This run uses the ASAP7 PDK with modified .lib files. The gates' delay, capacitance and power values were changed, so the results differ from those of the original ASAP7. The other PDK files (.lef, .gds, wire RC) are unchanged.

$ cat config.mk
export PLATFORM = asap7
export DESIGN_NAME = uart_tx_sched
export DESIGN_NICKNAME = d
export VERILOG_FILES = /design/src/rtl/uart_pkg.sv /design/src/rtl/uart_tx_sched_rr_pick.sv /design/src/rtl/uart_tx_sched.sv
export SDC_FILE = /design/constraint.sdc
export NUM_CORES = 1
export LEC_CHECK = 0
export BC_NLDM_LIB_FILES = /design/modified/asap7sc7p5t_AO_RVT_FF_nldm_211120.lib /design/modified/asap7sc7p5t_INVBUF_RVT_FF_nldm_220122.lib /design/modified/asap7sc7p5t_OA_RVT_FF_nldm_211120.lib /design/modified/asap7sc7p5t_SIMPLE_RVT_FF_nldm_211120.lib /design/modified/asap7sc7p5t_SEQ_RVT_FF_nldm_220123.lib
export BUFFER_PORTS_ARGS = -buffer_cell BUFx2_ASAP7_75t_R
export CAP_MARGIN = 20
export CORE_MARGIN = 3
export CORE_UTILIZATION = 60
export CORNER = BC
export CTS_CLUSTER_SIZE = 10
export DETAILED_ROUTE_END_ITERATION = 10
export PLACE_DENSITY = 0.93
export SKIP_LAST_GASP = 1
export SLEW_MARGIN = 20
export SYNTH_ARGS = -nofsm -noshare
export SYNTH_HDL_FRONTEND = slang
export SYNTH_SLANG_ARGS = --single-unit
export TNS_END_PERCENT = 100
$ cat constraint.sdc
# times in ps, capacitances in fF
create_clock -name clk -period 340 [get_ports clk]
set_input_delay 51 -clock clk [delete_from_list [all_inputs] [get_ports clk]]
set_output_delay 51 -clock clk [all_outputs]
set_load 1 [all_outputs]
$ cat src/rtl/uart_pkg.sv
// Shared UART definitions: scheduler state encoding and frame timing constants.
package uart_pkg;

  typedef enum logic [1:0] {
    IDLE      = 2'd0,
    SEND      = 2'd1,
    WAIT_ACK  = 2'd2,
    WAIT_DONE = 2'd3
  } state_t;

  localparam int BIT_CYCLES = 5000;
  localparam int FRAME_BITS = 10;
  localparam int DATA_W     = 8;

endpackage

$ cat src/rtl/uart_tx_sched_rr_pick.sv
// Round-robin picker: first asserted request searching upward from ptr, with wrap.
module rr_pick #(
  parameter int NUM_REQ = 4,
  parameter int PTR_W   = 2
) (
  input  logic [NUM_REQ-1:0] req,
  input  logic [PTR_W-1:0]   ptr,
  output logic [NUM_REQ-1:0] winner,
  output logic [PTR_W-1:0]   winner_idx,
  output logic               found
);

  always_comb begin
    int j;
    j          = 0;
    winner     = '0;
    winner_idx = '0;
    found      = 1'b0;
    for (int k = 0; k < NUM_REQ; k++) begin
      j = int'(ptr) + k;
      if (j >= NUM_REQ) j = j - NUM_REQ;
      if (!found && req[j]) begin
        found      = 1'b1;
        winner[j]  = 1'b1;
        winner_idx = j[PTR_W-1:0];
      end
    end
  end

endmodule

$ cat src/rtl/uart_tx_sched.sv
// Packet-level round-robin scheduler sharing one UART transmitter between
// NUM_REQ byte streams, with a watchdog that revokes a stalled grant.
module uart_tx_sched #(
  parameter int NUM_REQ      = 4,
  parameter int DATA_W       = 8,
  parameter int STALL_CYCLES = 100000
) (
  input  logic                      clk,
  input  logic                      res,
  input  logic [NUM_REQ-1:0]        req_valid,
  input  logic [NUM_REQ*DATA_W-1:0] req_data,
  input  logic [NUM_REQ-1:0]        req_last,
  output logic [NUM_REQ-1:0]        req_ready,
  output logic [NUM_REQ-1:0]        grant,
  output logic [DATA_W-1:0]         tx_data,
  output logic                      tx_start,
  input  logic                      tx_busy,
  output logic                      abort,
  output logic                      idle
);
  import uart_pkg::*;

  localparam int PW   = (NUM_REQ > 1) ? $clog2(NUM_REQ) : 1;
  localparam int WD_W = $clog2(STALL_CYCLES);
  localparam logic [WD_W-1:0] WD_LIMIT = WD_W'(STALL_CYCLES - 1);

  state_t              state_q, state_d;
  logic [NUM_REQ-1:0]  grant_q;
  logic [PW-1:0]       owner_q, rr_ptr_q;
  logic [WD_W-1:0]     wd_q;
  logic                last_q;
  logic [DATA_W-1:0]   tx_data_q;
  logic                tx_start_q, abort_q;

  logic [NUM_REQ-1:0]  pick_onehot;
  logic [PW-1:0]       pick_idx;
  logic                pick_found;
  logic                accept, stall, release_grant;

  function automatic logic [PW-1:0] wrap_inc(input logic [PW-1:0] p);
    if (int'(p) == NUM_REQ - 1) return '0;
    return p + PW'(1);
  endfunction

  rr_pick #(.NUM_REQ(NUM_REQ), .PTR_W(PW)) u_pick (
    .req        (req_valid),
    .ptr        (rr_ptr_q),
    .winner     (pick_onehot),
    .winner_idx (pick_idx),
    .found      (pick_found)
  );

  always_comb begin
    req_ready = '0;
    if (state_q == SEND && !tx_busy) req_ready[owner_q] = 1'b1;
  end

  assign accept        = (state_q == SEND) && !tx_busy && req_valid[owner_q];
  // Watchdog only runs while the owner is expected to offer a byte.
  assign stall         = (state_q == SEND) && !accept && (wd_q == WD_LIMIT);
  assign release_grant = (state_q == WAIT_DONE) && !tx_busy && last_q;

  always_comb begin
    state_d = state_q;
    case (state_q)
      IDLE:      if (pick_found) state_d = SEND;
      SEND: begin
        if (accept)     state_d = WAIT_ACK;
        else if (stall) state_d = IDLE;
      end
      WAIT_ACK:  if (tx_busy) state_d = WAIT_DONE;
      WAIT_DONE: if (!tx_busy) state_d = last_q ? IDLE : SEND;
      default:   state_d = IDLE;
    endcase
  end

  always_ff @(posedge clk) begin
    if (res) begin
      state_q    <= IDLE;
      grant_q    <= '0;
      owner_q    <= '0;
      rr_ptr_q   <= '0;
      wd_q       <= '0;
      last_q     <= 1'b0;
      tx_data_q  <= '0;
      tx_start_q <= 1'b0;
      abort_q    <= 1'b0;
    end else begin
      state_q    <= state_d;
      tx_start_q <= accept;
      abort_q    <= stall;
      if (state_q == IDLE && pick_found) begin
        grant_q <= pick_onehot;
        owner_q <= pick_idx;
      end
      if (stall || release_grant) begin
        grant_q  <= '0;
        rr_ptr_q <= wrap_inc(owner_q);
      end
      if (accept) begin
        tx_data_q <= req_data[int'(owner_q)*DATA_W +: DATA_W];
        last_q    <= req_last[owner_q];
      end
      // Count resets on every entry to SEND and saturates rather than wrapping.
      if (state_q != SEND || accept) wd_q <= '0;
      else if (wd_q != '1)           wd_q <= wd_q + WD_W'(1);
    end
  end

  assign grant    = grant_q;
  assign tx_data  = tx_data_q;
  assign tx_start = tx_start_q;
  assign abort    = abort_q;
  assign idle     = (state_q == IDLE);

endmodule

$ cat asap7_excerpts/config.mk
# Excerpt of asap7/config.mk
# A value set with ?= is a default, which the design's own settings replace.
export DONT_USE_CELLS          = *x1p*_ASAP7* *xp*_ASAP7*
export DONT_USE_CELLS          += SDF* ICG*
export PLACE_DENSITY ?= 0.60
export MIN_ROUTING_LAYER       ?= M2
export MIN_CLK_ROUTING_LAYER   ?= M4
export MAX_ROUTING_LAYER       ?= M7
$ cat asap7_excerpts/tech.lef
# Excerpt of asap7/lef/asap7_tech_1x_201209.lef
LAYER M1
  TYPE ROUTING ;
  DIRECTION VERTICAL ;
  PITCH 0.036 ;
  WIDTH 0.018 ;
END M1
LAYER M2
  TYPE ROUTING ;
  DIRECTION HORIZONTAL ;
  WIDTH 0.018 ;
  PITCH 0.045 0.036 ;
END M2
LAYER M3
  TYPE ROUTING ;
  DIRECTION VERTICAL ;
  PITCH 0.036 ;
  WIDTH 0.018 ;
END M3
LAYER M4
  TYPE ROUTING ;
  DIRECTION HORIZONTAL ;
  PITCH 0.048 ;
  WIDTH 0.024 ;
END M4
LAYER M5
  TYPE ROUTING ;
  DIRECTION VERTICAL ;
  PITCH 0.048 ;
  WIDTH 0.024 ;
END M5
LAYER M6
  TYPE ROUTING ;
  DIRECTION HORIZONTAL ;
  PITCH 0.064 ;
  WIDTH 0.032 ;
END M6
LAYER M7
  TYPE ROUTING ;
  DIRECTION VERTICAL ;
  PITCH 0.064 ;
  WIDTH 0.032 ;
  TYPE ROUTING ;
  DIRECTION VERTICAL ;
END M7
# Excerpt of asap7/lef/asap7sc7p5t_28_R_1x_220121a.lef
SITE asap7sc7p5t
  CLASS CORE ;
  SIZE 0.054 BY 0.270 ;
END asap7sc7p5t
$ cat asap7_excerpts/setRC.tcl
# Excerpt of asap7/setRC.tcl
# Resistance in kohm and capacitance in fF, per um of wire. Final timing uses extracted values instead.
set_layer_rc -layer M2 -resistance 4.62311E-02 -capacitance 1.84542E-01
set_layer_rc -layer M3 -resistance 3.63251E-02 -capacitance 1.53955E-01
set_layer_rc -layer M4 -resistance 2.03083E-02 -capacitance 1.89434E-01
set_layer_rc -layer M5 -resistance 1.93005E-02 -capacitance 1.71593E-01
set_layer_rc -layer M6 -resistance 1.18619E-02 -capacitance 1.76146E-01
set_layer_rc -layer M7 -resistance 1.25311E-02 -capacitance 1.47030E-01
set_wire_rc -signal -resistance 3.23151E-02 -capacitance 1.73323E-01
set_wire_rc -clock -resistance 5.13971E-02 -capacitance 1.44549E-01
$ cat asap7_excerpts/modified/cells.lib
/* modified .lib (not the original values) */
/* Excerpt of the modified library that the flow read. It holds, for a selection of cell families,
   the type with the most total area after synthesis of run 1. It also covers part of the worst
   setup path after layout of run 1. Some of that path's arcs have their delay table, with only the
   index points near the path's slews and loads. Further tables are examples, with their first few
   index points only. Units and nominal conditions, the same in each file, are given once. Other
   cells, attributes and tables are omitted. */
/* /design/modified/asap7sc7p5t_AO_RVT_FF_nldm_211120.lib (modified) */
library (asap7sc7p5t_AO_RVT_FF_nldm_211120) {
  delay_model : table_lookup;
  capacitive_load_unit (1,ff);
  leakage_power_unit : "1pW";
  time_unit : "1ps";
  voltage_unit : "1V";
  nom_voltage : 0.77;
  lu_table_template (delay_template_7x7_x1) {
    variable_1 : input_net_transition;
    variable_2 : total_output_net_capacitance;
  }
  power_lut_template (power_template_7x7_x1) {
    variable_1 : input_transition_time;
    variable_2 : total_output_net_capacitance;
  }
  cell (AO21x1_ASAP7_75t_R) {
    area : 0.08748;
    leakage_power () {
      value : 118.922;
    }
    pin (Y) {
      direction : output;
      function : "(A1 * A2) + (B)";
      timing () {
        related_pin : "A1";
        timing_sense : positive_unate;
        timing_type : combinational;
        cell_rise (delay_template_7x7_x1) {
          index_1 ("5, 10");
          index_2 ("0.72, 1.44, 2.88");
          values ( \
            "8.61385, 10.2029, 13.0492", \
            "9.22719, 10.8188, 13.6613" \
          );
        }
      }
      internal_power () {
        related_pin : "B";
        when : "(!A1 * !A2)";
        rise_power (power_template_7x7_x1) {
          index_1 ("5, 10, 20");
          index_2 ("0.72, 1.44, 2.88");
          values ( \
            "0.145739, 0.152595, 0.158541", \
            "0.138741, 0.144383, 0.150537", \
            "0.134644, 0.139758, 0.146257" \
          );
        }
      }
    }
    pin (A1) {
      direction : input;
      capacitance : 0.601408;
    }
    pin (A2) {
      direction : input;
      capacitance : 0.615148;
    }
    pin (B) {
      direction : input;
      capacitance : 0.615429;
    }
  }
}
/* /design/modified/asap7sc7p5t_INVBUF_RVT_FF_nldm_220122.lib (modified) */
library (asap7sc7p5t_INVBUF_RVT_FF_nldm_211120) {
  lu_table_template (delay_template_7x7_x1) {
    variable_1 : input_net_transition;
    variable_2 : total_output_net_capacitance;
  }
  cell (BUFx2_ASAP7_75t_R) {
    area : 0.0729;
    leakage_power () {
      value : 108.723;
    }
    pin (Y) {
      direction : output;
      function : "A";
      timing () {
        related_pin : "A";
        timing_sense : positive_unate;
        timing_type : combinational;
        cell_rise (delay_template_7x7_x1) {
          index_1 ("5, 10");
          index_2 ("1.44, 2.88, 5.76");
          values ( \
            "6.92982, 8.17873, 10.3933", \
            "7.7625, 9.00823, 11.2242" \
          );
        }
      }
    }
    pin (A) {
      direction : input;
      capacitance : 0.478945;
    }
  }
  cell (INVx1_ASAP7_75t_R) {
    area : 0.04374;
    leakage_power () {
      value : 27.7238;
    }
    pin (Y) {
      direction : output;
      function : "!A";
      timing () {
        related_pin : "A";
        timing_sense : negative_unate;
        timing_type : combinational;
        cell_rise (delay_template_7x7_x1) {
          index_1 ("40, 80, 160");
          index_2 ("5.76, 11.52, 23.04, 46.08");
          values ( \
            "15.3043, 22.9403, 38.0211, 68.005", \
            "20.6016, 29.8468, 44.9808, 74.943", \
            "27.9498, 40.2984, 58.808, 89.4495" \
          );
        }
      }
    }
    pin (A) {
      direction : input;
      capacitance : 0.806785;
    }
  }
}
/* /design/modified/asap7sc7p5t_OA_RVT_FF_nldm_211120.lib (modified) */
library (asap7sc7p5t_OA_RVT_FF_nldm_211120) {
  lu_table_template (delay_template_7x7_x1) {
    variable_1 : input_net_transition;
    variable_2 : total_output_net_capacitance;
  }
  cell (OA211x2_ASAP7_75t_R) {
    area : 0.11664;
    leakage_power () {
      value : 90.0934;
    }
    pin (Y) {
      direction : output;
      function : "(A1 * B * C) + (A2 * B * C)";
      timing () {
        related_pin : "A1";
        timing_sense : positive_unate;
        timing_type : combinational;
        cell_rise (delay_template_7x7_x1) {
          index_1 ("5, 10, 20");
          index_2 ("1.44, 2.88");
          values ( \
            "12.1962, 14.0134", \
            "13.0906, 14.8475", \
            "14.8126, 16.6122" \
          );
        }
      }
    }
    pin (A1) {
      direction : input;
      capacitance : 0.584459;
    }
    pin (A2) {
      direction : input;
      capacitance : 0.616053;
    }
    pin (B) {
      direction : input;
      capacitance : 0.471978;
    }
    pin (C) {
      direction : input;
      capacitance : 0.483042;
    }
  }
}
/* /design/modified/asap7sc7p5t_SIMPLE_RVT_FF_nldm_211120.lib (modified) */
library (asap7sc7p5t_SIMPLE_RVT_FF_nldm_250407) {
  lu_table_template (delay_template_7x7) {
    variable_1 : input_net_transition;
    variable_2 : total_output_net_capacitance;
  }
  power_lut_template (power_template_7x7) {
    variable_1 : input_transition_time;
    variable_2 : total_output_net_capacitance;
  }
  cell (AND2x2_ASAP7_75t_R) {
    area : 0.08748;
    cell_leakage_power : 75.8533;
    leakage_power () {
      value : 75.8533;
    }
    pin (Y) {
      direction : output;
      function : "(A * B)";
      internal_power () {
        related_pin : "B";
        rise_power (power_template_7x7) {
          index_1 ("5, 10, 20");
          index_2 ("1.44, 2.88, 5.76");
          values ( \
            "0.467754, 0.483374, 0.498408", \
            "0.460681, 0.474334, 0.49089", \
            "0.45178, 0.460225, 0.477958" \
          );
        }
      }
    }
    pin (A) {
      direction : input;
      capacitance : 0.565527;
    }
    pin (B) {
      direction : input;
      capacitance : 0.577011;
    }
  }
  cell (AND4x1_ASAP7_75t_R) {
    area : 0.10206;
    pin (Y) {
      direction : output;
      function : "(A * B * C * D)";
      timing () {
        related_pin : "C";
        timing_sense : positive_unate;
        timing_type : combinational;
        cell_rise (delay_template_7x7) {
          index_1 ("40, 80");
          index_2 ("0.72, 1.44");
          values ( \
            "23.5658, 26.3011", \
            "26.7814, 29.577" \
          );
        }
      }
    }
    pin (A) {
      direction : input;
      capacitance : 0.65759;
    }
    pin (B) {
      direction : input;
      capacitance : 0.613859;
    }
    pin (C) {
      direction : input;
      capacitance : 0.612111;
    }
    pin (D) {
      direction : input;
      capacitance : 0.630056;
    }
  }
  cell (NAND2x1_ASAP7_75t_R) {
    area : 0.08748;
    cell_leakage_power : 69.3717;
    leakage_power () {
      value : 69.3717;
    }
    pin (Y) {
      direction : output;
      function : "(!A) + (!B)";
      timing () {
        related_pin : "A";
        timing_sense : negative_unate;
        timing_type : combinational;
        cell_rise (delay_template_7x7) {
          index_1 ("5, 10, 20");
          index_2 ("0.72, 1.44");
          values ( \
            "5.81621, 7.3179", \
            "7.04549, 8.55615", \
            "9.22072, 11.0182" \
          );
        }
      }
    }
    pin (A) {
      direction : input;
      capacitance : 0.852394;
    }
    pin (B) {
      direction : input;
      capacitance : 0.853634;
    }
  }
  cell (NOR2x1_ASAP7_75t_R) {
    area : 0.08748;
    cell_leakage_power : 59.176;
    leakage_power () {
      value : 59.176;
    }
    pin (Y) {
      direction : output;
      function : "(!A * !B)";
      timing () {
        related_pin : "A";
        timing_sense : negative_unate;
        timing_type : combinational;
        cell_rise (delay_template_7x7) {
          index_1 ("5, 10");
          index_2 ("0.72, 1.44, 2.88");
          values ( \
            "4.8051, 6.14292, 8.75952", \
            "5.6682, 7.04872, 9.67841" \
          );
        }
      }
    }
    pin (A) {
      direction : input;
      capacitance : 1.1766;
    }
    pin (B) {
      direction : input;
      capacitance : 1.19253;
    }
  }
  cell (OR2x2_ASAP7_75t_R) {
    area : 0.08748;
    cell_leakage_power : 121.751;
    leakage_power () {
      value : 121.751;
    }
    pin (Y) {
      direction : output;
      function : "(A) + (B)";
      timing () {
        related_pin : "A";
        timing_sense : positive_unate;
        timing_type : combinational;
        cell_rise (delay_template_7x7) {
          index_1 ("5, 10");
          index_2 ("1.44, 2.88");
          values ( \
            "9.57008, 11.1481", \
            "10.6157, 12.1897" \
          );
        }
      }
    }
    pin (A) {
      direction : input;
      capacitance : 0.465036;
    }
    pin (B) {
      direction : input;
      capacitance : 0.463354;
    }
  }
  cell (XOR2x2_ASAP7_75t_R) {
    area : 0.16038;
    cell_leakage_power : 137.216;
    leakage_power () {
      value : 137.216;
    }
    pin (Y) {
      direction : output;
      function : "(A * !B) + (!A * B)";
      timing () {
        related_pin : "A";
        timing_sense : non_unate;
        timing_type : combinational;
        cell_rise (delay_template_7x7) {
          index_1 ("5, 10");
          index_2 ("1.44, 2.88");
          values ( \
            "21.5932, 24.0099", \
            "22.9649, 25.3854" \
          );
        }
      }
    }
    pin (A) {
      direction : input;
      capacitance : 0.985868;
    }
    pin (B) {
      direction : input;
      capacitance : 1.07092;
    }
  }
}
/* /design/modified/asap7sc7p5t_SEQ_RVT_FF_nldm_220123.lib (modified) */
library (asap7sc7p5t_SEQ_RVT_FF_nldm_220123) {
  lu_table_template (delay_template_7x7) {
    variable_1 : input_net_transition;
    variable_2 : total_output_net_capacitance;
  }
  power_lut_template (passive_power_template_7x1) {
    variable_1 : input_transition_time;
  }
  cell (DFFHQNx1_ASAP7_75t_R) {
    area : 0.2916;
    leakage_power () {
      value : 126.586;
    }
    pin (QN) {
      direction : output;
      function : "IQN";
      timing () {
        related_pin : "CLK";
        timing_sense : non_unate;
        timing_type : rising_edge;
        cell_fall (delay_template_7x7) {
          index_1 ("10, 20");
          index_2 ("5.76, 11.52, 23.04");
          values ( \
            "46.7586, 60.0452, 84.5915", \
            "49.2001, 62.514, 87.0341" \
          );
        }
      }
    }
    pin (CLK) {
      direction : input;
      capacitance : 0.626412;
      internal_power () {
        when : "(!D * !QN)";
        fall_power (passive_power_template_7x1) {
          index_1 ("5, 10, 20");
          values ( \
            "0.70074, 0.695084, 0.69005" \
          );
        }
      }
    }
    pin (D) {
      direction : input;
      capacitance : 0.74562;
    }
    ff (IQN,IQNN) {
      clocked_on : "CLK";
      next_state : "!D";
    }
  }
}
The following results are with the modified .lib, not the original.
* Yosys cells after proc, flatten, opt, wreduce, memory -nomap -nowiden
Cells that the tools add are included.
Word-level totals: flip-flop bits (word level) 38, bits of input ports 43, output and inout port bits 19, word-level logic and storage cells 128
Cells by class: add/subtract/negate cells 9, magnitude comparators 14, equality and inequality tests 11, shift operators 1, mux-type cells 55, bitwise logic cells 3, reductions and logical operators 26
Operators with widths (number):
- 32-bit by 1-bit greater-or-equal comparator with 1-bit output (second input constant) | 4
- 32-bit by 4-bit < comparator with 1-bit output (second input constant) | 4
- 32-bit 2-to-1 mux | 4
- 32-bit by 4-bit greater-or-equal comparator with 1-bit output (second input constant) | 3
- 32-bit by 4-bit subtractor with 32-bit output (second input constant) | 3
- 32-bit by 6-bit variable part select with 8-bit output | 1
- 1-bit 2-to-1 mux | 23
- 2-bit 2-to-1 mux | 11
- 4-bit 2-to-1 mux | 5
- 17-bit by 1-bit adder with 17-bit output (second input constant) | 1
- 17-bit equality test (second input constant) | 1
- 17-bit != test (second input constant) | 1
- 1-bit logical AND | 15
- 1-bit binary-select mux with 2-bit select | 6
- 4-bit OR | 3
- 1-bit demux with 2-bit select | 5
- 2-bit case mux with 4 select lines | 1
- 2-bit by 2-bit adder with 3-bit output (second input constant) | 2
- 1-bit logical NOT | 5
- 2-bit by 1-bit equality test with 1-bit output (second input constant) | 2
- 2-bit equality test (second input constant) | 2
- 2-bit by 1-bit != test with 1-bit output (second input constant) | 2
- 2-bit != test (second input constant) | 2
- 4-bit AND reduction | 1
- other kinds (10) | 12

* Longest topological paths before layout
Gate-level depths: netlist of run 1.
depth after elaboration 17, mapped depth 7, gate-level depth less buffers 5

* Cells and area by module
A second synthesis of run 1 with hierarchy kept.
Second synthesis, totals: cells, all modules 301, area total of the unflattened synthesis 36.071 µm²
By module, submodules not included:
- uart_tx_sched | times used 1, cells an instance 269, area each 32.426 µm²
- rr_pick | times used 1, cells an instance 32, area each 3.645 µm²

* Least setup slack after synthesis of run 1
No wires, ideal clock.
path kind in2reg, start point input port req_valid[2], end point register wd_q[7], arrival time 140.5 ps, data required time 326.3 ps, slack 185.8 ps, cell stages on the path 7, buffers on the path 2, cell sequence BUFx2 > NAND2x1 > OA211x2 > OA31x2 > AND2x4 > BUFx3 > AND3x1
Between the ends: longest elaborated chain between the ends 5
RTL lines:
- start, declared | line uart_tx_sched.sv:10 | input logic [NUM_REQ-1:0] req_valid,
- 1-bit binary-select mux with 2-bit select | line uart_tx_sched.sv:58 | assign accept = (state_q == SEND) && !tx_busy && req_valid[owner_q];
- 1-bit 2-to-1 mux (not written as such) | line uart_tx_sched.sv:58
- 1-bit logical AND | line uart_tx_sched.sv:58
- 1-bit logical OR | line uart_tx_sched.sv:105 | if (state_q != SEND || accept) wd_q <= '0;
- 2-bit OR reduction (no line)
- end signal, assigned | line uart_tx_sched.sv:106 | else if (wd_q != '1) wd_q <= wd_q + WD_W'(1);
- end, declared | line uart_tx_sched.sv:30 | logic [WD_W-1:0] wd_q;
No other way between the ends. The select of a mux whose other input is x is not followed. A chain may end at the register's enable or synchronous reset.

* Worst setup path in the final report of run 1
start point register owner_q[0], end point output port req_ready[1]
Between the ends: longest elaborated chain between the ends 5
RTL lines:
- start, declared | line uart_tx_sched.sv:29 | logic [PW-1:0] owner_q, rr_ptr_q;
- start signal, assigned | line uart_tx_sched.sv:94 | owner_q <= pick_idx;
- 2-bit by 3-bit < comparator with 1-bit output (not written as such) / 2-bit by 1-bit greater-or-equal comparator with 1-bit output (equally long branches) | line uart_tx_sched.sv:55 | if (state_q == SEND && !tx_busy) req_ready[owner_q] = 1'b1;
- 1-bit logical AND (not written as such) | line uart_tx_sched.sv:55
- 1-bit 2-to-1 mux (not written as such) | line uart_tx_sched.sv:55
- 1-bit demux with 2-bit select (*) | line uart_tx_sched.sv:55
- 4-bit 2-to-1 mux (*) | line uart_tx_sched.sv:55
- end, declared | line uart_tx_sched.sv:13 | output logic [NUM_REQ-1:0] req_ready,
Every way passes the cells marked *; elsewhere a longest branch is shown, timed or not.

* The excerpt's cells in the synthesized netlist of run 1
Instances and area:
- DFFHQNx1 | number 38, area of all instances 11.081 µm²
- AO21x1 | number 35, area of all instances 3.062 µm²
- AND2x2 | number 27, area of all instances 2.362 µm²
- NAND2x1 | number 22, area of all instances 1.925 µm²
- OA211x2 | number 15, area of all instances 1.750 µm²
- OR2x2 | number 16, area of all instances 1.400 µm²
- BUFx2 | number 18, area of all instances 1.312 µm²
- INVx1 | number 30, area of all instances 1.312 µm²
- AND4x1 | number 8, area of all instances 0.816 µm²
- NOR2x1 | number 9, area of all instances 0.787 µm²
- XOR2x2 | number 3, area of all instances 0.481 µm²
- other types (26) | number 78, area of all instances 9.477 µm²
- total | number 299, area of all instances 35.765 µm²

* Slew, load and delay along the final worst setup path of run 1
With extracted wires. A load is pins plus wire; the timer also models wire resistance, so a delay can differ from the table's value at that load.
Start of the path: path kind reg2out, clock arrival at the launching flip-flop 20.3 ps
Arc by arc:
- DFFHQNx1 | pins CLK to QN, transitions rise to fall, wire delay to the input 0.0 ps, input slew 15.8 ps, fanout 29, output load 20.45 fF, cell delay 78.2 ps
- INVx1 | pins A to Y, transitions fall to rise, wire delay to the input 3.7 ps, input slew 105.1 ps, fanout 19, output load 13.92 fF, cell delay 35.2 ps
- AND4x1 | pins C to Y, transitions rise to rise, wire delay to the input 1.9 ps, input slew 53.4 ps, fanout 1, output load 0.68 fF, cell delay 24.5 ps
- BUFx2 | pins A to Y, transitions rise to rise, wire delay to the input 0.1 ps, input slew 10.0 ps, fanout 1, output load 1.52 fF, cell delay 7.8 ps
At the end point: arrival time 171.7 ps, data required time 289.0 ps, slack 117.3 ps

The following results are with the modified .lib, not the original.
==> results of run 1 <==
-- flip-flops by register name, indices dropped and copies added (netlist names) --
| name | count |
|---|---|
| wd_q | 17 |
| tx_data | 8 |
| grant | 4 |
| owner_q | 2 |
| rr_ptr_q | 2 |
| state_q | 2 |
| abort | 1 |
| last_q | 1 |
| tx_start | 1 |
-- metal layers --
layer  vias to the layer above  routed length [µm]
M7                           -                   0
M6                           0                   0
M5                           2                  44
M4                          44                 151
M3                         183                 337
M2                        1349                 233
M1                        1110                   -
-- stage by stage --
step                power (µW)  cells  utilization (%)
finish                     390    399             73.5
global placement           264    392             71.7
floorplan                  247    299                -
detailed placement         265    392             71.7
global route               399    399             73.5
CTS                        390    399             73.5
-- power groups by stage --
stage,clock network [µW],logic [µW],registers [µW]
3_3_place_gp,0,80.8,183
3_5_place_dp,0,81.9,183
5_1_grt,135,86.3,178
6_report,131,81.8,177
4_1_cts,130,82.1,177
2_1_floorplan,0,68.3,179
-- cells in the mapped netlist (2+ instances only) --
cell type	count
DFFHQNx1	38
AO21x1	35
INVx1	30
AND2x2	27
NAND2x1	22
BUFx2	18
OR2x2	16
AND3x1	15
OA211x2	15
OA21x2	15
NOR2x1	9
AND4x1	8
OR4x1	5
AND2x4	4
AO221x1	4
OAI21x1	4
AO211x2	3
AOI21x1	3
BUFx3	3
OR5x1	3
XOR2x2	3
AND5x1	2
OR3x1	2
XOR2x1	2
-- final cells by class --
type,count,area [µm²]
well taps,54,1.57
inverters,31,1.37
flip-flops and latches,38,11.1
repair buffers,61,4.45
clock buffers,7,1.01
multi-input cells,208,21.6
fillers,285,14.8
-- cell families after synthesis --
logic type / count (synthesis)
buffers and inverters: 53
XOR/XNOR: 6
AND/OR/NAND/NOR: 119
flip-flops: 38
AO/OA/AOI/OAI: 83
-- path summary, 6_finish.rpt --
path                                  from  slack [ps]  cells past startpoint            to
worst min-delay path                   res          33                      2    state_q[0]
worst min register to register     wd_q[4]          40                      2       wd_q[4]
worst max register to register  owner_q[0]         146                      5    tx_data[3]
worst max-delay path            owner_q[0]         117                      3  req_ready[1]
==> flow_summary.ini, run 1 <==
[outcome]
status = finished, final reports clean

[synth]
syn_area_per_cell_um2 = 0.120
ys_ff_latch = 38
postSynthCellCount = 299
ys.flop_type = DFFHQNx1
ys_seq_area_share_pct = 31.0
synth_compound_gate_area_share_pct = 25.4
synthesis.area_um2 = 35.8
synth_comb_area_leader = simple AND/OR/NAND/NOR gates
synth_xor_area_share_pct = 2.81
synthAdderAreaFrac_pct = 0
yosys_warnings = 1
yosys.area.top_type_share_pct = 31.0
async_flop_share_pct = 0
synth.distinct_cells = 37
yosys-top-cells-area = DFFHQNx1 31%, AO21x1 8.6%, AND2x2 6.6%
synth_largest_area_cell = DFFHQNx1
synth-simple-area-share_pct = 32.1
synth_nets = 342

[critical_path]
worstPathMaxFanout = 29
path_class = flop to output port
cp_num_buf_inv = 2
cp_slowest_cell = DFFHQNx1
cpPeakStageDelay_ps = 78
critPathRequiredTime_ps = 289
worstPathCellList = INVx1 -> AND4x1 -> BUFx2
end_kind = output port
cp-start-kind = flop
crit_family = flip-flops
cp.arrival_ps = 172

[die]
rows = 27
coreArea_um2 = 55.9
die_w_um = 13.7
num_io_pins = 62
dieArea_um2 = 188
initial_utilization_pct = 64.0
die_h_um = 13.7

[global_routing]
m3_usage_pct = 8.77
grt_util_all_layers_pct = 4.82
grt_start_max_net_pins = 30
grt_first_pass_wirelength_mm = 1.21
use_m4_pct = 4.68
grt_use_m2_pct = 8.25
top_usage_layer = M3
grt_pass1_vias = 2522
grt_overflow = 0

[timing]
fin_tns_setup_ps = 0
rsz0062_at_grt = false
timing.final.ws_setup_ps = 117
fin_hold_ws_ps = 33.3
tightest_slew_ps = 123
hold_viol = 0
setup_violations = 0
slew_headroom_pct = 61.7
skew_ps = 2.87
finalCriticalPeriod_ps = 223
min_period_over_period_pct = 65.5
clock.fmax_mhz = 4490
slew_violations = 0

[routing]
drtIter0Drc = 83
route.detailed.drc = 0
drtAntennaViolNets = 0
vias = 2688
wl_per_cell_um = 1.92
via_per_inst = 6.74
drtPass1Iterations = 4
finalWirelength_um = 767

[placement]
gp_congestion = 0.558
hpwlAfterDp_um = 620
port_buffers = 61
post_dp_cell_area_um2 = 40.1
post-place-ws_ps = 143

[clock_tree]
postCtsHoldBufs = 0
cts_buffers = 5
clkLatencyLatePin_ps = 21
postCtsSetupBuffers = 0
cts.repair.resized = 0
htreeDepth = 2
clk_pin_slew_ps = 16
cts_tree = built
cts-root-buf = BUFx2
cts.path.max_buffers = 2
clock-sinks = 38

[power]
sw_frac_of_total_pct = 27.5
p_seq_share_pct = 45.5
comb_power_share_pct = 21.0
vdd_drop_max_v = 0.00284
p_int_uw = 282
powerDensity_nw_per_um2 = 9490
p_leak_uw = 0.0261
p_sw_uw = 107
pwr-share-clk_pct = 33.5

[final_layout]
nets = 388
syn2layout_area_growth_pct = 14.8
antennaDiodeCount = 0
final_common_cell = BUFx2
design_area_um2 = 41.1
final_cell_mix = 66 x BUFx2, 38 x DFFHQNx1, 35 x AO21x1
drive_gt1_share_pct = 46.1

[run]
cap_violations = 0

[hold_path]
min_path_type = input port to flop
Power figures use the tool's default switching activity.
==> run 2, diff against run 1 <==
- ABC_AREA: default -> 1
- CORE_UTILIZATION: 60 -> 51
- PLACE_DENSITY: 0.93 -> 0.84
- clock period: 340 -> 194 ps (I/O delays scaled with it)
The following results are with the modified .lib, not the original.
==> run 2 against run 1 <==
Net effect: largest cell class unchanged; flip-flop and latch count stayed put; critical path depth up 8; non-clock buffer count up 4; worst setup slack worse by 80 ps; final cell count grew 14%; core utilization decreased by 11 points.
==> flow_summary.ini, run 2 <==
[critical_path]
worstPathMaxFanout = 13
path_class = flop to flop
critPathRequiredTime_ps = 208
cp.arrival_ps = 171
cp-start-kind = flop
end_kind = flop

[die]
coreArea_um2 = 73.7
die_h_um = 14.9
initial_utilization_pct = 54.5
die_w_um = 14.9
num_io_pins = 62
rows = 31
dieArea_um2 = 221

[synth]
yosys_warnings = 1
yosys-top-cells-area = DFFHQNx1 28%, NAND2x1 8.7%, NOR2x1 7.4%
syn_area_per_cell_um2 = 0.120
ys.flop_type = DFFHQNx1
yosys.area.top_type_share_pct = 27.6
synth_nets = 377
synthesis.area_um2 = 40.2
synth.distinct_cells = 34
postSynthCellCount = 334
synth.most_common_cell = INVx1
synth_largest_area_cell = DFFHQNx1
async_flop_share_pct = 0
ys_seq_area_share_pct = 27.6
ys_ff_latch = 38
ys_top_cells_by_count = 57 x INVx1, 40 x NAND2x1, 38 x DFFHQNx1

[routing]
drtAntennaViolNets = 0
vias = 2764
wl_per_cell_um = 1.76
drtIter0Drc = 90
drtPass1Iterations = 3
via_per_inst = 6.09
route.detailed.drc = 0
finalWirelength_um = 800

[timing]
setup_violations = 0
min_period_over_period_pct = 81.0
timing.final.ws_setup_ps = 36.8
slew_violations = 0
tightest_slew_ps = 49.8
hold_viol = 0
rsz0062_at_grt = false
clock.fmax_mhz = 6360
skew_ps = 3.15
slew_headroom_pct = 84.4
fin_tns_setup_ps = 0
finalCriticalPeriod_ps = 157

[final_layout]
syn2layout_area_growth_pct = 14.4
final_common_cell = BUFx2
largest_register_ffs = 17
nets = 434
antennaDiodeCount = 0
regMostFlops = wd_q
final_cell_mix = 66 x BUFx2, 57 x INVx1, 40 x NAND2x1
drive_gt1_share_pct = 33.9
design_area_um2 = 46.0

[hold_path]
min_path_type = input port to flop

[global_routing]
grt_overflow = 0
grt_pass1_vias = 2655
grt_start_max_net_pins = 15
grt_util_all_layers_pct = 4.32
grt_first_pass_wirelength_mm = 1.26

[clock_tree]
postCtsSetupBuffers = 0
cts_tree = built
clk_pin_slew_ps = 18
cts_buffers = 5
clkLatencyLatePin_ps = 22
postCtsHoldBufs = 0
cts-root-buf = BUFx2
cts.path.max_buffers = 2
clock-sinks = 38
htreeDepth = 2
cts.repair.resized = 0

[placement]
post_dp_cell_area_um2 = 45.3
gp_congestion = 0.550
hpwlAfterDp_um = 701
port_buffers = 61
post-place-ws_ps = 34.2

[power]
vdd_drop_max_v = 0.00674
sw_frac_of_total_pct = 40.9
comb_power_share_pct = 44.0
pwr-share-clk_pct = 17.6
p_int_uw = 569
p_sw_uw = 393
p_seq_share_pct = 38.4
powerDensity_nw_per_um2 = 20900
p_leak_uw = 0.0278

[run]
cap_violations = 0

[outcome]
status = finished, final reports clean
## run 2: cell count changes after synthesis, sizes merged, moves of 28 or more
| cell | change |
|---|---|
| NOR2 | +31 |
| AO21 | -28 |
| NAND2 | +28 |
| INV | +29 |
| AND2 | -31 |
## run 2: final timing paths
path,slack (ps),start,endpoint,depth (start not counted)
setup reg to reg,37,owner_q[0],wd_q[14],11
setup / recovery,37,owner_q[0],wd_q[14],11
hold / removal,11,res,tx_start,2
hold reg to reg,37,wd_q[11],wd_q[11],2
## run 2: cell type report
type | count | area (µm²)
Inverter | 60 | 2.73
Sequential cell | 38 | 11.1
Fill cell | 375 | 27.7
Clock buffer | 5 | 0.365
Clock inverter | 3 | 0.248
Timing Repair Buffer | 65 | 4.80
Multi-Input combinational cell | 221 | 24.9
Tap cell | 62 | 1.81
## run 2: cell families after synthesis
| logic type | share of synthesized area [%] |
|---|---|
| buf+inv | 10.3 |
| flops | 27.6 |
| xor+xnor | 4.83 |
| compound gates | 26.8 |
| simple gates | 30.5 |
## run 2: layer usage
layer / global-route usage, % / up-vias / wire (µm)
M2: 7.80 / 1397 / 259
M1: - / 1188 / -
M4: 5.19 / 30 / 184
M7: 0 / - / 0
M5: 0.922 / 0 / 20
M3: 7.53 / 149 / 335
M6: 0 / 0 / 0
## run 2: critical path: stages, from the launching register on
cell and delay (ps):
DFFHQNx1 44, INVx1 12, NOR2x1 18, INVx1 7
OAI21x1 5, OAI21x1 7, NAND2x1 7, INVx1 6
NAND2x2 9, INVx1 18, OAI21x1 9, NOR2x1 6
## run 2: metrics by stage
stage / cells / hold WS, ps / utilization (%) / power (µW)
final: 454 / 10.6 / 62.4 / 962
after CTS: 454 / 10.4 / 62.4 / 969
after detailed placement: 446 / 35.0 / 61.5 / 808
after global placement: 446 / 35.0 / 61.5 / 802
after floorplan: 334 / 33.1 / - / 739
after global routing: 454 / 9.74 / 62.4 / 998
## run 2: power groups by stage
| stage | Sequential (µW) | Combinational [µW] | Clock [µW] |
|---|---|---|---|
| global route | 372 | 447 | 180 |
| global placement | 380 | 422 | 0 |
| finish | 370 | 424 | 169 |
| CTS | 370 | 428 | 171 |
| floorplan | 369 | 370 | 0 |
| detailed placement | 381 | 427 | 0 |
==> run 3, diff against run 2 <==
- ABC_AREA: 1 -> 0
- CORE_UTILIZATION: 51 -> 50
- PLACE_DENSITY: 0.84 -> 0.83
- clock period: 194 -> 130 ps (I/O delays scaled with it)
The following results are with the modified .lib, not the original.
==> run 3 against run 2 <==
Net effect: non-clock buffer count is 81 higher; critical endpoint unchanged; worst setup slack worse by 43 ps; the flow now finishes with violations (setup timing); register-to-register slack worse by 43 ps; final cell count is 8.4% higher; die area is 5.5% lower; worst hold slack worse by 4.4 ps; critical path depth is 5 lower; largest power group is now sequential cells; clock skew is 0.81 ps lower.
==> flow_summary.ini, run 3 (synthesis results as in run 1) <==
[final_layout]
nets = 474
drive_gt1_share_pct = 59.7
antennaDiodeCount = 0
syn2layout_area_growth_pct = 40.9
largest_register_ffs = 17
final_common_cell = BUFx3
fillCellCount = 314
regMostFlops = wd_q
post-route-util_pct = 73.9
final_cell_mix = 76 x BUFx3, 63 x BUFx2, 36 x DFFHQNx1

[critical_path]
critPathRequiredTime_ps = 147
cp-start-kind = flop
worstPathMaxFanout = 4
cp_slowest_cell = DFFHQNx1
end_kind = flop
cp.arrival_ps = 153
path_class = flop to flop
worstPathCellList = BUFx3 -> OR3x4 -> AO21x1 -> OR4x1 -> XOR2x2 -> AND2x4
cpPeakStageDelay_ps = 34

[outcome]
violations = setup timing
status = finished with violations

[clock_tree]
htreeDepth = 2
clk_pin_slew_ps = 17
cts-root-buf = BUFx2
cts_tree = built
cts_buffers = 5
clkLatencyLatePin_ps = 22
cts.path.max_buffers = 2
clock-sinks = 38

[global_routing]
grt_first_pass_wirelength_mm = 1.33
grt_pass1_vias = 2883
use_m4_pct = 4.22
top_usage_layer = M3
grt_start_max_net_pins = 23
grt_overflow = 0
grt_use_m2_pct = 7.72
m3_usage_pct = 9.60
grt_util_all_layers_pct = 4.93

[power]
p_leak_uw = 0.0419
powerDensity_nw_per_um2 = 21600
total_power_uw = 1090
vdd_drop_max_v = 0.00716

[timing]
fin_tns_setup_ps = -54.2
tightest_slew_ps = 26.6
clock.fmax_mhz = 7340
finalCriticalPeriod_ps = 136
hold_viol = 0
timing.final.ws_setup_ps = -6.23
setup_violations = 21
skew_ps = 2.34
min_period_over_period_pct = 105
slew_violations = 0
rsz0062_at_grt = true
slew_headroom_pct = 91.7

[run]
cap_violations = 0

[die]
num_io_pins = 62
dieArea_um2 = 209
initial_utilization_pct = 52.4
die_h_um = 14.5
rows = 30
coreArea_um2 = 68.2
die_w_um = 14.5

[routing]
wl_m3_um = 467
finalWirelength_um = 961
wl_m4_um = 158
vias = 3090
route.detailed.drc = 0
drtAntennaViolNets = 0
m2_length_um = 273
wl_per_cell_um = 1.95
drtIter0Drc = 57
via_per_inst = 6.28
drtPass1Iterations = 4

[placement]
gp_congestion = 0.539
post-place-ws_ps = -9.28
hpwlAfterDp_um = 677
port_buffers = 61

[hold_path]
min_path_type = input port to flop
## run 3: cell types whose count changed in the layout (fill, tap and decap cells not counted), moves of 20 or more
cell,before,now
AND2x2,0,26
AO21x1,7,33
BUFx3,4,76
INVx1,57,27
NAND2x1,40,20
NOR2x1,34,7
## run 3: worst max-delay path, delay by kind of cell, from the launching register on
kind | cells | cell delay [ps]
and+or+nand+nor | 3 | 51
AOI/OAI and AO/OA | 1 | 14
buffers and inverters | 1 | 8
xor gates and xnor gates | 1 | 23
DFF | 1 | 34
## run 3: path summary, 6_finish.rpt
check | start | to | slack [ps] | depth (start not counted)
max | wd_q[11] | wd_q[14] | -6 | 6
min reg2reg | wd_q[16] | wd_q[16] | 40 | 2
min | res | state_q[0] | 6 | 3
max reg2reg | wd_q[11] | wd_q[14] | -6 | 6
## run 3: layer usage
layer  vias to the layer above  share of wire, %
M7                           -                 0
M6                           0                 0
M5                           0               6.5
M4                          45                16
M3                         186                49
M2                        1576                28
M1                        1283                 -
## run 3: what timing repair did
| item | CTS | global route |
|---|---|---|
| hold endpoints to repair | 1 | 0 |
| hold buffers | 1 | 0 |
| gates resized for setup | 6 | 18 |
| endpoints found under the setup margin | 13 | 26 |
| pin swaps | 11 | 23 |
| cloned | 0 | 2 |
| setup buffers | 10 | 24 |
## run 3: layout make-up
class	count	area [µm²]	share of cell area [%]
Clock buffer	7	0.919	1.82
Clock inverter	1	0.0875	0.174
Inverter	31	1.44	2.86
Multi-Input combinational cell	209	22.4	44.4
Sequential cell	38	11.1	22.0
Tap cell	60	1.75	3.47
Timing Repair Buffer	146	12.7	25.2
## run 3: where the power goes
part	switching, µW	total [µW]	leakage (µW)	internal (µW)
sequential	9.31	452	0.00531	443
combinational	121	292	0.0355	171
clock	183	347	0.00102	164
total	313	1090	0.0419	778
## run 3: through the flow
stage | cell area (µm²) | hold slack, ps | cells
after global placement | 44.9 | 25.3 | 447
after floorplan | 36.1 | 23.6 | 299
after detailed placement | 44.9 | 25.8 | 447
final | 50.4 | 6.17 | 492
after CTS | 47.3 | 5.48 | 466
after global routing | 50.4 | 4.23 | 492
